File: src/rtl/ahb_pkg.sv
// Shared AHB-Lite encodings and helpers for the LSU data-side bus master.
package ahb_pkg;

  typedef enum logic [1:0] {
    HTRANS_IDLE   = 2'b00,
    HTRANS_BUSY   = 2'b01,
    HTRANS_NONSEQ = 2'b10,
    HTRANS_SEQ    = 2'b11
  } htrans_e;

  localparam logic [2:0] HBURST_SINGLE = 3'b000;
  localparam logic [2:0] HSIZE_BYTE    = 3'b000;
  localparam logic [2:0] HSIZE_HALF    = 3'b001;
  localparam logic [2:0] HSIZE_WORD    = 3'b010;
  localparam logic [3:0] HPROT_DATA    = 4'b0001;

  // Size 3 has no legal encoding on a 32-bit bus, so it is reported as misaligned.
  function automatic logic is_misaligned(input logic [1:0] size, input logic [1:0] addr_lo);
    logic mis;
    case ({1'b0, size})
      HSIZE_BYTE: mis = 1'b0;
      HSIZE_HALF: mis = addr_lo[0];
      HSIZE_WORD: mis = (addr_lo != 2'b00);
      default:    mis = 1'b1;
    endcase
    return mis;
  endfunction

endpackage

File: src/rtl/lsu_wbuf_fifo.sv
// Synchronous posted-write FIFO; head entry is visible combinationally on rdata_o.
module lsu_wbuf_fifo #(
  parameter int unsigned WIDTH = 8,
  parameter int unsigned DEPTH = 2
) (
  input  logic             clk,
  input  logic             rst,
  input  logic             push_i,
  input  logic [WIDTH-1:0] wdata_i,
  input  logic             pop_i,
  output logic [WIDTH-1:0] rdata_o,
  output logic             full_o,
  output logic             empty_o
);

  localparam int unsigned PTR_W = (DEPTH > 1) ? $clog2(DEPTH) : 1;
  localparam int unsigned CNT_W = $clog2(DEPTH + 1);

  logic [WIDTH-1:0] mem_q [DEPTH];
  logic [PTR_W-1:0] wr_ptr_q, wr_ptr_d, rd_ptr_q, rd_ptr_d;
  logic [CNT_W-1:0] cnt_q, cnt_d;
  logic             do_push, do_pop;

  function automatic logic [PTR_W-1:0] ptr_inc(input logic [PTR_W-1:0] p);
    return (p == PTR_W'(DEPTH - 1)) ? '0 : p + PTR_W'(1);
  endfunction

  assign full_o  = (cnt_q == CNT_W'(DEPTH));
  assign empty_o = (cnt_q == '0);
  assign rdata_o = mem_q[rd_ptr_q];

  // A push into a full FIFO is legal only when the head leaves in the same cycle.
  assign do_pop  = pop_i & ~empty_o;
  assign do_push = push_i & (~full_o | do_pop);

  always_comb begin
    wr_ptr_d = wr_ptr_q;
    rd_ptr_d = rd_ptr_q;
    cnt_d    = cnt_q + CNT_W'(do_push) - CNT_W'(do_pop);
    if (do_push) wr_ptr_d = ptr_inc(wr_ptr_q);
    if (do_pop)  rd_ptr_d = ptr_inc(rd_ptr_q);
  end

  always_ff @(posedge clk) begin
    if (rst) begin
      wr_ptr_q <= '0;
      rd_ptr_q <= '0;
      cnt_q    <= '0;
    end else begin
      wr_ptr_q <= wr_ptr_d;
      rd_ptr_q <= rd_ptr_d;
      cnt_q    <= cnt_d;
    end
  end

  always_ff @(posedge clk) begin
    if (do_push) mem_q[wr_ptr_q] <= wdata_i;
  end

endmodule

File: src/rtl/lsu_ahb_master.sv
// AHB-Lite data-side master for the LSU: posted-write buffer, pipelined writes,
// loads issued only once all earlier stores have left the bus.
module lsu_ahb_master
  import ahb_pkg::*;
#(
  parameter int unsigned ADDR_W     = 32,
  parameter int unsigned DATA_W     = 32,
  parameter int unsigned WBUF_DEPTH = 2
) (
  input  logic              clk,
  input  logic              rst,
  input  logic              req_i,
  input  logic              we_i,
  input  logic [1:0]        size_i,
  input  logic [ADDR_W-1:0] addr_i,
  input  logic [DATA_W-1:0] wdata_i,
  output logic              gnt_o,
  output logic              stallreq_o,
  output logic              rvalid_o,
  output logic [DATA_W-1:0] rdata_o,
  output logic              lerr_o,
  output logic              werr_o,
  output logic              wbuf_empty_o,
  output logic [ADDR_W-1:0] haddr_o,
  output logic [1:0]        htrans_o,
  output logic              hwrite_o,
  output logic [2:0]        hsize_o,
  output logic [2:0]        hburst_o,
  output logic [3:0]        hprot_o,
  output logic              hmastlock_o,
  output logic [DATA_W-1:0] hwdata_o,
  input  logic [DATA_W-1:0] hrdata_i,
  input  logic              hready_i,
  input  logic              hresp_i
);

  localparam int unsigned ENTRY_W = ADDR_W + 2 + DATA_W;

  if (DATA_W != 32) begin : g_bad_data_w
    $error("lsu_ahb_master: DATA_W must be 32");
  end
  if (WBUF_DEPTH < 1 || WBUF_DEPTH > 8) begin : g_bad_depth
    $error("lsu_ahb_master: WBUF_DEPTH must be in 1..8");
  end

  logic               fifo_full, fifo_empty, fifo_pop_c;
  logic [ENTRY_W-1:0] fifo_head;
  logic [ADDR_W-1:0]  head_addr;
  logic [1:0]         head_size;
  logic [DATA_W-1:0]  head_wdata;

  logic               dp_valid_q, dp_valid_d, dp_write_q, dp_write_d;
  logic [DATA_W-1:0]  dp_wdata_q, dp_wdata_d;
  logic               rvalid_q, rvalid_d, lerr_q, lerr_d, werr_q, werr_d;
  logic [DATA_W-1:0]  rdata_q, rdata_d;

  logic mis_c, ld_req_c, st_req_c, err_cancel_c, rd_dp_c, rd_done_c, wr_err_c;
  logic load_ok_c, mis_ld_gnt_c, st_gnt_c, mis_st_gnt_c, issue_c, acc_c;

  lsu_wbuf_fifo #(.WIDTH(ENTRY_W), .DEPTH(WBUF_DEPTH)) u_wbuf (
    .clk     (clk),
    .rst     (rst),
    .push_i  (st_gnt_c),
    .wdata_i ({addr_i, size_i, wdata_i}),
    .pop_i   (fifo_pop_c),
    .rdata_o (fifo_head),
    .full_o  (fifo_full),
    .empty_o (fifo_empty)
  );

  assign head_addr  = fifo_head[ENTRY_W-1 -: ADDR_W];
  assign head_size  = fifo_head[DATA_W +: 2];
  assign head_wdata = fifo_head[DATA_W-1:0];

  // Request classification and grant.
  assign mis_c        = is_misaligned(size_i, addr_i[1:0]);
  assign ld_req_c     = req_i & ~we_i;
  assign st_req_c     = req_i & we_i;
  assign err_cancel_c = dp_valid_q & hresp_i;
  assign rd_dp_c      = dp_valid_q & ~dp_write_q;
  assign rd_done_c    = rd_dp_c & hready_i;
  assign wr_err_c     = dp_valid_q & dp_write_q & hready_i & hresp_i;
  assign load_ok_c    = ld_req_c & ~mis_c & fifo_empty & ~dp_valid_q & hready_i;
  assign mis_ld_gnt_c = ld_req_c & mis_c & ~rd_dp_c;
  assign st_gnt_c     = st_req_c & ~mis_c & ~fifo_full;
  assign mis_st_gnt_c = st_req_c & mis_c & ~wr_err_c;
  assign gnt_o        = st_gnt_c | mis_st_gnt_c | load_ok_c | mis_ld_gnt_c;
  assign stallreq_o   = req_i & ~gnt_o;

  // Address phase: buffered stores drain ahead of any load.
  assign issue_c    = (~fifo_empty | load_ok_c) & ~err_cancel_c;
  assign acc_c      = issue_c & hready_i;
  assign fifo_pop_c = acc_c & ~fifo_empty;

  always_comb begin
    htrans_o = HTRANS_IDLE;
    haddr_o  = '0;
    hwrite_o = 1'b0;
    hsize_o  = HSIZE_BYTE;
    if (!fifo_empty) begin
      haddr_o  = head_addr;
      hwrite_o = 1'b1;
      hsize_o  = {1'b0, head_size};
    end else if (load_ok_c) begin
      haddr_o  = addr_i;
      hsize_o  = {1'b0, size_i};
    end
    if (issue_c) htrans_o = HTRANS_NONSEQ;
  end

  assign hburst_o     = HBURST_SINGLE;
  assign hprot_o      = HPROT_DATA;
  assign hmastlock_o  = 1'b0;
  assign hwdata_o     = dp_wdata_q;
  assign rvalid_o     = rvalid_q;
  assign rdata_o      = rdata_q;
  assign lerr_o       = lerr_q;
  assign werr_o       = werr_q;
  assign wbuf_empty_o = fifo_empty & ~(dp_valid_q & dp_write_q);

  // Data-phase tracking advances only when the current data phase completes.
  always_comb begin
    dp_valid_d = dp_valid_q;
    dp_write_d = dp_write_q;
    dp_wdata_d = dp_wdata_q;
    if (hready_i) begin
      dp_valid_d = acc_c;
      dp_write_d = fifo_pop_c;
      if (fifo_pop_c) dp_wdata_d = head_wdata;
    end
    rvalid_d = rd_done_c | mis_ld_gnt_c;
    lerr_d   = (rd_done_c & hresp_i) | mis_ld_gnt_c;
    rdata_d  = (rd_done_c & ~hresp_i) ? hrdata_i : '0;
    werr_d   = wr_err_c | mis_st_gnt_c;
  end

  always_ff @(posedge clk) begin
    if (rst) begin
      dp_valid_q <= 1'b0;
      dp_write_q <= 1'b0;
      dp_wdata_q <= '0;
      rvalid_q   <= 1'b0;
      lerr_q     <= 1'b0;
      rdata_q    <= '0;
      werr_q     <= 1'b0;
    end else begin
      dp_valid_q <= dp_valid_d;
      dp_write_q <= dp_write_d;
      dp_wdata_q <= dp_wdata_d;
      rvalid_q   <= rvalid_d;
      lerr_q     <= lerr_d;
      rdata_q    <= rdata_d;
      werr_q     <= werr_d;
    end
  end

endmodule

File: config.mk
export PLATFORM = ihp-sg13g2
export DESIGN_NAME = lsu_ahb_master
export DESIGN_NICKNAME = d
export VERILOG_FILES = /design/src/rtl/ahb_pkg.sv /design/src/rtl/lsu_wbuf_fifo.sv /design/src/rtl/lsu_ahb_master.sv
export SDC_FILE = /design/constraint.sdc
export NUM_CORES = 1
export LEC_CHECK = 0
export BUFFER_PORTS_ARGS = -buffer_cell sg13g2_buf_2
export CORE_MARGIN = 25
export CORE_UTILIZATION = 30
export CTS_BUF_LIST = sg13g2_buf_16
export DETAILED_ROUTE_END_ITERATION = 8
export SLEW_MARGIN = 25
export SYNTH_ARGS = -nofsm -noshare
export SYNTH_HDL_FRONTEND = slang
export SYNTH_SLANG_ARGS = --single-unit
File: constraint.sdc
create_clock -name clk -period 2 [get_ports clk]
set_clock_uncertainty 0.15 [all_clocks]
set_input_delay 0.4 -clock clk [delete_from_list [all_inputs] [get_ports clk]]
set_output_delay 0.4 -clock clk [all_outputs]
set_load 0.05 [all_outputs]
* Word-level counts from Yosys, hierarchy flattened *
Memories as Yosys holds them, arrays and structs flattened. A register that Yosys moved wholly into a read port is not among the register bits.
Cells that the tools add are included.
Widths: inputs -> output; s select.

cells by class
  $add $sub $neg = 4
  equal/unequal tests = 3
  multiplexer cells = 13
  bitwise gates (word level) = 48
  reductions and logical operators = 5

operators with widths
  operator             count
  $mux 32              2
  $and 1x1->1          27
  $not 1->1            13
  $or 1x1->1           8
  $mux 1               7
  $mux 2               3
  $eq 2x2->1 const B   2
  $logic_not 2->1      2
  $pmux 1 s3           1
  $add 1x1->1 const B  2
  $add 2x1->2          1
  $eq 2x1->1 const B   1
  $reduce_and 2->1     1
  $reduce_bool 2->1    1
  $reduce_or 2->1      1
  $sub 2x1->2          1

storage, ports and cells
  register bits after elaboration = 73
  memory bits (writable) = 132
  bits of input ports = 104
  output and inout port bits = 116
  logic and storage cells = 84
  memories = 1

memories
  name          words  width  read ports  clocked after Yosys merged registers in  wr ports  RTL line             source
  u_wbuf.mem_q  2      66     1           1                                        1         lsu_wbuf_fifo.sv:19  logic [WIDTH-1:0] mem_q [DEPTH];

* Depth between registers and ports, before layout *
Gate-level depths: netlist of the first run.

  depth after elaboration = 16
  mapped depth = 9
  mapped depth without buffers = 6

* Cells and area by module *
Synthesis of the first run repeated with hierarchy kept, for this count alone.

second synthesis, totals
  cell total of the unflattened synthesis = 734
  area, all modules = 17218.6 sq um

modules (own cells, without submodules)
  module          times used  cells each  area each (sq um)  seq. area each (sq um)
  lsu_wbuf_fifo   1           391         11309.2            6711.5
  lsu_ahb_master  1           343         5909.5             3380.2

* Worst setup path before layout of the first run *
OpenSTA, ideal clock, no wires.

  path type = input -> output
  start point = input size_i[1]
  end point = output haddr_o[10]
  data arrival time = 1.251 ns
  data required time = 1.450 ns
  setup slack = 0.199 ns
  stages = 7
  buffers on the path = 2
  path through = o21ai_1 nand2_1 nor2_1 buf_2 buf_2 nand2_1 o21ai_1

between the ends
  word-level cells in the longest chain between the ends = 9
  elaborated cells between the ends (all ways) = 11
  classes of those cells = eq/ne: 2; mux: 3; bitwise: 5; reduce/logical: 1

RTL lines
  what                                RTL line               source
  from (decl)                         lsu_ahb_master.sv:14   input logic [1:0] size_i,
  $eq 2x2->1 (tied with other cells)  ahb_pkg.sv:20          case ({1'b0, size})
  $pmux 1 s3 (*)                      ahb_pkg.sv:20
  $not 1->1 (*)                       lsu_ahb_master.sv:83   assign load_ok_c = ld_req_c & ~mis_c & fifo_empty & ~dp_valid_q & hready_i;
  $and 1x1->1 (*) (4 in series)       lsu_ahb_master.sv:83
  $mux 32 (*)                         lsu_ahb_master.sv:104  end else if (load_ok_c) begin
  $mux 32 (*)                         lsu_ahb_master.sv:100  if (!fifo_empty) begin
  to (decl)                           lsu_ahb_master.sv:24   output logic [ADDR_W-1:0] haddr_o,

Every way passes the cells marked *; elsewhere a longest branch is shown, timed or not.

* Worst setup path in the final report of the first run *
  start point = input hready_i
  end point = output haddr_o[3]

between the ends
  word-level cells in the longest chain between the ends = 3

RTL lines
  what         RTL line               source
  from (decl)  lsu_ahb_master.sv:33   input logic hready_i,
  $and 1x1->1  lsu_ahb_master.sv:83
  $mux 32      lsu_ahb_master.sv:104
  $mux 32      lsu_ahb_master.sv:100

No other way between the ends.

==> impl_metrics.yaml, run 1 <==
sta:
  slew_viol_final: 0
  tightest_slew_ns: 0.289
  hold_viol_final: 0
  relSlewSlack_pct: 88.5
  timing.hold.ws_ns: 0.151
  fin_crit_sh_pct: 95.9
  drv_fanout: 0
  rsz0062_at_grt: "true"
  post-route-min-period_ns: 1.92
  finalSetupViolCount: 0
  fmax_mhz: 521
final_layout:
  multiInputGateArea_mm2: 0.00576
  layout_common_cells: "tiehi, dfrbpq_1, buf_2"
  fillers: 3335
  drive_above_1_share_pct: 23.1
  postLayoutCellArea_mm2: 0.0225
  synthToLayoutAreaGrowth_pct: 33.7
  nets: 1409
  post-route-util_pct: 40.6
  seq_area_mm2: 0.0101
  layout_commonest_cell: "tiehi"
  diodes: 0
clocking:
  h-tree-depth: 2
  cts_tree: "built"
  postCtsHoldBufs: 0
  clk_latency_ns: 0.25
  clockBufferDepth: 3
  root_buffer: "buf_16"
  clk_pin_slew_ns: 0.02
  clkSinkCount: 206
  cts_made_buffers: 31
logic_synthesis:
  synth_warnings: 1
  seq_area_frac_synth_pct: 60.0
  ys_ff_latch: 206
  yosysUniqueCellTypes: 26
  synth.area.top_cells: "dfrbpq_1, mux2_1, a21oi_1, nor2b_1, nor2_1"
  synthCells: 796
  post-synth-top-area-fraction_pct: 60.0
  synth_area_mm2: 0.0168
  avgSynthCellArea_um2: 21.1
  synth_top_cell_by_area: "dfrbpq_1"
outcome:
  run_status: "finished, final reports clean"
grt:
  grt_pass1_vias: 7032
  grt_max_degree: 9
  grt_usage_pct: 5.32
  grt_first_pass_wirelength_mm: 50.4
  antenna_found_initial: 0
  overflow: 0
pwr:
  power_leakage_nw: 2210
  p_per_area_mw_per_mm2: 506
  ir_drop_v: 0.00705
route:
  routed_wl_mm: 34.7
  wl_per_cell_um: 26.6
  vias: 6518
  dr.first_iter.drc_count: 227
  antenna_left: 0
  drc: 0
  dr.pass1.iters: 6
  viasPerCell: 4.99
die:
  nWellTaps: 0
  dieHeight_um: 287
  num_rows: 62
  initial_utilization_pct: 30.4
  die_area_mm2: 0.0822
  core_area_mm2: 0.0553
  io_pins: 220
  fp.dieW_um: 287
flow_run:
  drv_cap: 0
hold_path:
  hp-start: "hrdata_i[12]"
  hp-class: "in -> reg"
worst_setup_path:
  startpoint: "hready_i"
  r2r-start: "u_wbuf.cnt_q[1]"
  cp_max_fo: 8
  critical_path_class: "in -> out"
  required_ns: 1.45
  start_kind: "input pin"
  cp_data_arrival_time_ns: 1.37
  worstSetupEndpointType: "output port"
placed_design:
  placed_cell_area_mm2: 0.0206
  portBuffers: 209
  place.gp.congestion: 0.601
  dp_hpwl_mm: 27.8
## through the flow
stage	worst slack (ns)	std cells	TNS (ns)	total power, mW
after floorplan	0.199	1010	0	7.40
after global placement	-0.381	1264	-16.65	7.73
after detailed placement	-0.418	1265	-16.32	7.76
after CTS	0.00951	1302	0	11.4
after global routing	-0.0219	1306	-0.105	11.8
final	0.0819	1306	0	11.4
## metal layers
metal	track usage, %	routed length, µm
Metal2	11.5	17100
Metal3	9.91	17500
Metal4	0	168
Metal5	0	1
## repair_timing
item,4_1_cts,5_1_grt
setup endpoints to repair,37,33
setup buffers,3,4
gates resized for setup,11,41
pin swaps,3,6
## where the power goes
part           internal [mW]  switching (mW)
Combinational          0.635           0.566
Sequential              6.36           0.180
Clock                   2.40            1.22
## path summary, 6_finish.rpt
path / slack (ns) / depth (start not counted) / end
max: 0.08 / 11 / haddr_o[3]
min: 0.15 / 2 / rdata_o[12]
max reg2reg: 0.42 / 10 / hwdata_o[31]
min reg2reg: 0.15 / 2 / hwdata_o[0]
## sequential cells by signal, summed over array words and instances, names as in the netlist, 2 cells and up, named ones only
signal and count:
u_wbuf.mem_q 132, hwdata_o 32, rdata_o 32, u_wbuf.cnt_q 2
## cell families after synthesis
kind of cell / Yosys count / synth area share [%]
flip-flops: 206 / 60.0
AO/OA/AOI/OAI: 149 / 8.06
XOR/XNOR: 1 / 0.0864
multiplexers: 133 / 14.4
other: 2 / 0.0864
AND/OR/NAND/NOR: 233 / 11.6
buffers and inverters: 72 / 5.75
## cells in the mapped netlist
cell and n:
a21oi_1 107, a22oi_1 2, and2_1 35, and3_1 1, and4_1 1, buf_1 43, buf_16 9, buf_2 8
buf_4 4, buf_8 4, dfrbpq_1 206, inv_1 4, mux2_1 133, nand2_1 40, nand2b_1 5, nand3_1 6
nand3b_1 1, nand4_1 3, nor2_1 68, nor2b_1 70, nor3_2 2, o21ai_1 40, or2_1 1, tiehi 1
tielo 1, xor2_1 1
## worst max-delay path, stage by stage
cell and delay (ns):
buf_2 0.06, nor2b_1 0.12, nand3_1 0.09, buf_4 0.09
nor2_2 0.07, buf_8 0.10, buf_8 0.08, buf_8 0.08
nand2_2 0.05, o21ai_1 0.06, buf_4 0.17
## cell type report
type / instances / share of cell area [%]
sequential: 206 / 44.9
multi-input combinational: 516 / 25.6
timing repair buffer: 330 / 15.7
tie: 216 / 6.98
clock buffer: 33 / 6.66
inverter: 4 / 0.0969
clock inverter: 1 / 0.0323
No activity file was read; power rests on OpenSTA's default activity.
==> run 2: changes to the inputs <==
--- a/config.mk
+++ b/config.mk
@@ -7,7 +7,7 @@
 export LEC_CHECK = 0
 export BUFFER_PORTS_ARGS = -buffer_cell sg13g2_buf_2
 export CORE_MARGIN = 25
-export CORE_UTILIZATION = 30
+export CORE_UTILIZATION = 40
 export CTS_BUF_LIST = sg13g2_buf_16
 export DETAILED_ROUTE_END_ITERATION = 8
 export SLEW_MARGIN = 25
==> run 2 against run 1 <==
Net effect:
- design area shrank 2.5%
- total power decreased by 0.55%
- first-iteration DRC count is 15% lower
- via count fell by 1.0%
- largest cell class unchanged
- sequential power barely moved
- hold slack barely moved
- global-route usage grew 1.4 points
- cell count fell by 1.2%
- count of clock-buffer cells in the layout unchanged
- critical path type unchanged
==> impl_metrics.yaml, run 2 (same netlist as run 1, synthesis figures left out) <==
worst_setup_path:
  cp_data_arrival_time_ns: 1.39
  worst-r2r-setup-slack_ns: 0.53
  r2r_end: "hwdata_o[25]"
  start_kind: "input pin"
  worstSetupEndpointType: "output port"
  required_ns: 1.45
  reg2reg_depth: 9
  cp_max_fo: 8
  critical_path_class: "in -> out"
die:
  initial_utilization_pct: 41.0
  io_pins: 220
  num_rows: 53
  nWellTaps: 0
  dieHeight_um: 255
  fp.dieW_um: 255
  die_area_mm2: 0.0650
  core_area_mm2: 0.0410
grt:
  antenna_found_initial: 0
  grt_max_degree: 9
  grt_usage_pct: 6.71
  grt_pass1_vias: 7041
  overflow: 0
  grt_first_pass_wirelength_mm: 50.3
pwr:
  p_clk_share_pct: 31.9
  p_total_mw: 11.3
  power_leakage_nw: 1340
  swShare_pct: 17.1
  combPwrFrac_pct: 10.3
  power.switching_mw: 1.94
  ir_drop_v: 0.00965
  p_int_mw: 9.37
  p_per_area_mw_per_mm2: 516
  pwr-share-seq_pct: 57.9
sta:
  setup_tns_ns: 0
  hold_viol_final: 0
  finalSetupViolCount: 0
  relSlewSlack_pct: 88.2
  setup_slack_ns: 0.0632
  fin_crit_sh_pct: 96.8
  slew_viol_final: 0
  fmax_mhz: 516
  post-route-min-period_ns: 1.94
  drv_fanout: 0
  tightest_slew_ns: 0.296
flow_run:
  drv_cap: 0
clocking:
  h-tree-depth: 2
  clk_latency_ns: 0.25
  root_buffer: "buf_16"
  clk_pin_slew_ns: 0.02
  clockBufferDepth: 3
  cts_made_buffers: 31
  cts_tree: "built"
  clkSinkCount: 206
  postCtsHoldBufs: 0
route:
  routed_wl_mm: 33.5
  dr_wl_metal3_mm: 16.3
  wl_per_cell_um: 26.0
  drt-metal2-wl_mm: 17.1
  metal4WireLength_um: 148
  dr.pass1.iters: 4
  viasPerCell: 5.00
  vias: 6452
  drc: 0
  dr.first_iter.drc_count: 194
  antenna_left: 0
final_layout:
  synthToLayoutAreaGrowth_pct: 30.4
  layout_common_cells: "buf_2, tiehi, dfrbpq_1"
  layout_commonest_cell: "buf_2"
  fillers: 2230
  fin_cells: 1290
  nets: 1393
  postLayoutCellArea_mm2: 0.0219
  drive_above_1_share_pct: 22.5
  diodes: 0
  regMostFlops: "u_wbuf.mem_q"
  largest_reg_flops: 132
hold_path:
  hp-class: "in -> reg"
  min_to: "rdata_o[29]"
  worstHoldPathCells: 2
  hp-start: "hrdata_i[29]"
placed_design:
  placed_cell_area_mm2: 0.0203
  place.gp.congestion: 0.591
  dp_hpwl_mm: 26.7
  place_ws_ns: -0.153
  place_inst: 1253
  portBuffers: 209
outcome:
  run_status: "finished, final reports clean"
-- run 2: cell count changes in the layout (fill, tap and decap cells not counted), moves of 5 or more --
cell and change:
nand2_1 +5, nand2_2 -5, buf_16 -6, buf_8 -11, buf_2 +14, buf_1 -7, buf_4 -6
-- run 2: critical path, stage by stage --
cell	delay, ns
buf_2	0.09
o21ai_1	0.10
buf_2	0.11
nand2_2	0.06
nor2_2	0.10
buf_8	0.12
buf_8	0.09
nand2_1	0.07
o21ai_1	0.07
buf_4	0.17
-- run 2: worst max path at each step --
stage / start / end / slack (ns) / cells after the start
3_5_place_dp: size_i[1] / u_wbuf.mem_q[0][55] / -0.15 / 9
2_1_floorplan: size_i[1] / haddr_o[10] / 0.20 / 7
5_1_grt: size_i[1] / haddr_o[31] / -0.03 / 10
3_3_place_gp: size_i[1] / haddr_o[4] / -0.07 / 9
6_report: addr_i[1] / haddr_o[31] / 0.06 / 10
4_1_cts: size_i[1] / haddr_o[9] / 0.006 / 9
-- run 2: power by group through the flow --
| stage | Sequential (mW) | Clock, mW | Combinational (mW) |
|---|---|---|---|
| finish | 6.55 | 3.60 | 1.16 |
| global route | 6.59 | 3.83 | 1.28 |
| CTS | 6.55 | 3.67 | 1.16 |
| detailed placement | 6.59 | 0 | 1.14 |
| global placement | 6.58 | 0 | 1.13 |
| floorplan | 6.56 | 0 | 0.835 |
-- run 2: area by class of cell --
class / instances / area [µm²] / area share, %
inverters: 4 / 21.8 / 0.0993
tie cells: 216 / 1570 / 7.15
flip-flops and latches: 206 / 10100 / 46.1
clock buffers: 33 / 1500 / 6.83
multi-input cells: 516 / 5750 / 26.2
repair buffers: 314 / 2980 / 13.6
clock inverters: 1 / 7.26 / 0.0331
-- run 2: timing repair --
action,CTS,global route
pin swaps,0,5
setup buffers,0,4
endpoints found under the setup margin,35,34
resized for setup,14,13
-- run 2: metal layers --
layer / track usage, % / vias to the layer above / share of wire (%)
Metal2: 15.2 / 2806 / 51
Metal1: - / 3621 / -
Metal5: 0 / - / 0
Metal3: 11.9 / 25 / 49
Metal4: 0 / 0 / 0.44
-- run 2: per-stage QoR --
stage | hold WS, ns | util (%)
2_1_floorplan | 0.147 | -
3_3_place_gp | 0.142 | 49.4
3_5_place_dp | 0.144 | 49.5
4_1_cts | 0.117 | 53.3
5_1_grt | 0.117 | 53.5
6_report | 0.151 | 53.5
==> run 3: changes to the inputs <==
--- a/config.mk
+++ b/config.mk
@@ -6,10 +6,10 @@
 export NUM_CORES = 1
 export LEC_CHECK = 0
 export BUFFER_PORTS_ARGS = -buffer_cell sg13g2_buf_2
-export CORE_MARGIN = 25
 export CORE_UTILIZATION = 40
 export CTS_BUF_LIST = sg13g2_buf_16
 export DETAILED_ROUTE_END_ITERATION = 8
+export SKIP_CTS_REPAIR_TIMING = 1
 export SLEW_MARGIN = 25
 export SYNTH_ARGS = -nofsm -noshare
 export SYNTH_HDL_FRONTEND = slang
==> run 3 against run 2 <==
Net effect:
- register-to-register slack got worse by 0.11 ns
- cell count unchanged
- total power about the same
- die area shrank 11%
- setup slack got worse by 0.0039 ns
- design area decreased by 0.39%
- sequential power about the same
- critical path depth is 1 lower
==> impl_metrics.yaml, run 3 (same netlist as run 1, synthesis figures left out) <==
sta:
  drv_fanout: 0
  tightest_slew_ns: 0.285
  hold_viol_final: 0
  slew_viol_final: 0
  fmax_mhz: 515
  relSlewSlack_pct: 88.7
  finalSetupViolCount: 0
  timing.hold.ws_ns: 0.149
  post-route-min-period_ns: 1.94
  fin_crit_sh_pct: 97.0
clocking:
  cts_tree: "built"
  root_buffer: "buf_16"
  clk_pin_slew_ns: 0.02
  cts_made_buffers: 31
  clk_latency_ns: 0.24
  clkSinkCount: 206
  h-tree-depth: 2
  clockBufferDepth: 3
die:
  fp.dieW_um: 240
  io_pins: 220
  dieHeight_um: 240
  nWellTaps: 0
  initial_utilization_pct: 41.0
  num_rows: 53
  core_area_mm2: 0.0410
  die_area_mm2: 0.0576
route:
  antenna_left: 0
  metal4WireLength_um: 99
  drc: 0
  viasPerCell: 4.94
  wl_per_cell_um: 25.1
  dr.first_iter.drc_count: 172
  drt-metal2-wl_mm: 16.7
  routed_wl_mm: 32.4
  vias: 6379
  top_layer: "Metal4"
  dr_wl_metal3_mm: 15.6
  dr.pass1.iters: 4
worst_setup_path:
  cp_data_arrival_time_ns: 1.39
  start_kind: "input pin"
  worst-r2r-setup-slack_ns: 0.42
  r2r-start: "u_wbuf.cnt_q[0]"
  r2r_end: "hwdata_o[2]"
  reg2reg_depth: 9
  cp_max_fo: 4
  required_ns: 1.45
  worstSetupEndpointType: "output port"
  critical_path_class: "in -> out"
hold_path:
  min_to: "rdata_o[10]"
  hp-start: "hrdata_i[10]"
  hp-class: "in -> reg"
  worstHoldPathCells: 2
final_layout:
  layout_commonest_cell: "buf_2"
  synthToLayoutAreaGrowth_pct: 29.9
  nets: 1393
  seq_area_mm2: 0.0101
  regMostFlops: "u_wbuf.mem_q"
  drive_above_1_share_pct: 22.6
  fillers: 2229
  post-route-util_pct: 53.3
  multiInputGateArea_mm2: 0.00575
  layout_common_cells: "buf_2, tiehi, dfrbpq_1"
  largest_reg_flops: 132
  diodes: 0
grt:
  grt_pass1_vias: 7050
  overflow: 0
  antenna_found_initial: 0
  grt_first_pass_wirelength_mm: 49.6
  grt_usage_pct: 7.37
  grt_max_degree: 9
flow_run:
  drv_cap: 0
placed_design:
  portBuffers: 209
  place.gp.congestion: 0.558
  dp_hpwl_mm: 25.9
pwr:
  p_per_area_mw_per_mm2: 518
  ir_drop_v: 0.00625
  power_leakage_nw: 1340
outcome:
  run_status: "finished, final reports clean"
==> run 3: stage by stage <==
step,instances,instance area (µm²),setup TNS [ns],setup slack (ns),power (mW)
3_5_place_dp,1252,20200,-18.58,-0.215,7.73
6_report,1290,21800,0,0.0593,11.3
3_3_place_gp,1251,20200,-16.74,-0.194,7.70
5_1_grt,1290,21800,-0.0511,-0.0204,11.7
4_1_cts,1286,21800,-1.91,-0.138,11.4
2_1_floorplan,1010,18400,0,0.199,7.40
==> run 3: layout make-up <==
cell class	count	share of cell area (%)
Sequential cell	206	46.2
Timing Repair Buffer	314	13.2
Inverter	4	0.0997
Tie cell	216	7.18
Clock buffer	33	6.86
Multi-Input combinational cell	516	26.3
Clock inverter	1	0.0332
==> run 3: worst max path at each step <==
| stage | start | endpoint | slack (ns) |
|---|---|---|---|
| CTS | addr_i[0] | stallreq_o | -0.14 |
| global placement | size_i[1] | u_wbuf.mem_q[1][44] | -0.19 |
| detailed placement | addr_i[0] | u_wbuf.mem_q[1][37] | -0.21 |
| global route | addr_i[0] | haddr_o[26] | -0.02 |
| floorplan | size_i[1] | haddr_o[10] | 0.20 |
| finish | addr_i[1] | stallreq_o | 0.06 |
==> run 3: where the power goes <==
part	internal [mW]	total, mW	switching [mW]
registers	6.36	6.55	0.183
clock network	2.40	3.61	1.21
logic	0.597	1.15	0.550
==> run 3: worst max-delay path, stage by stage <==
cell	delay [ns]
buf_2	0.08
o21ai_1	0.10
buf_2	0.12
nand2_2	0.07
buf_2	0.09
nand3_1	0.09
nor2b_2	0.17
and3_1	0.15
buf_4	0.13
==> run 3: metal layers <==
metal   global-route usage [%]  up-vias
Metal3                    12.8       28
Metal5                       0        -
Metal1                       -     3610
Metal2                    17.0     2741
Metal4                       0        0
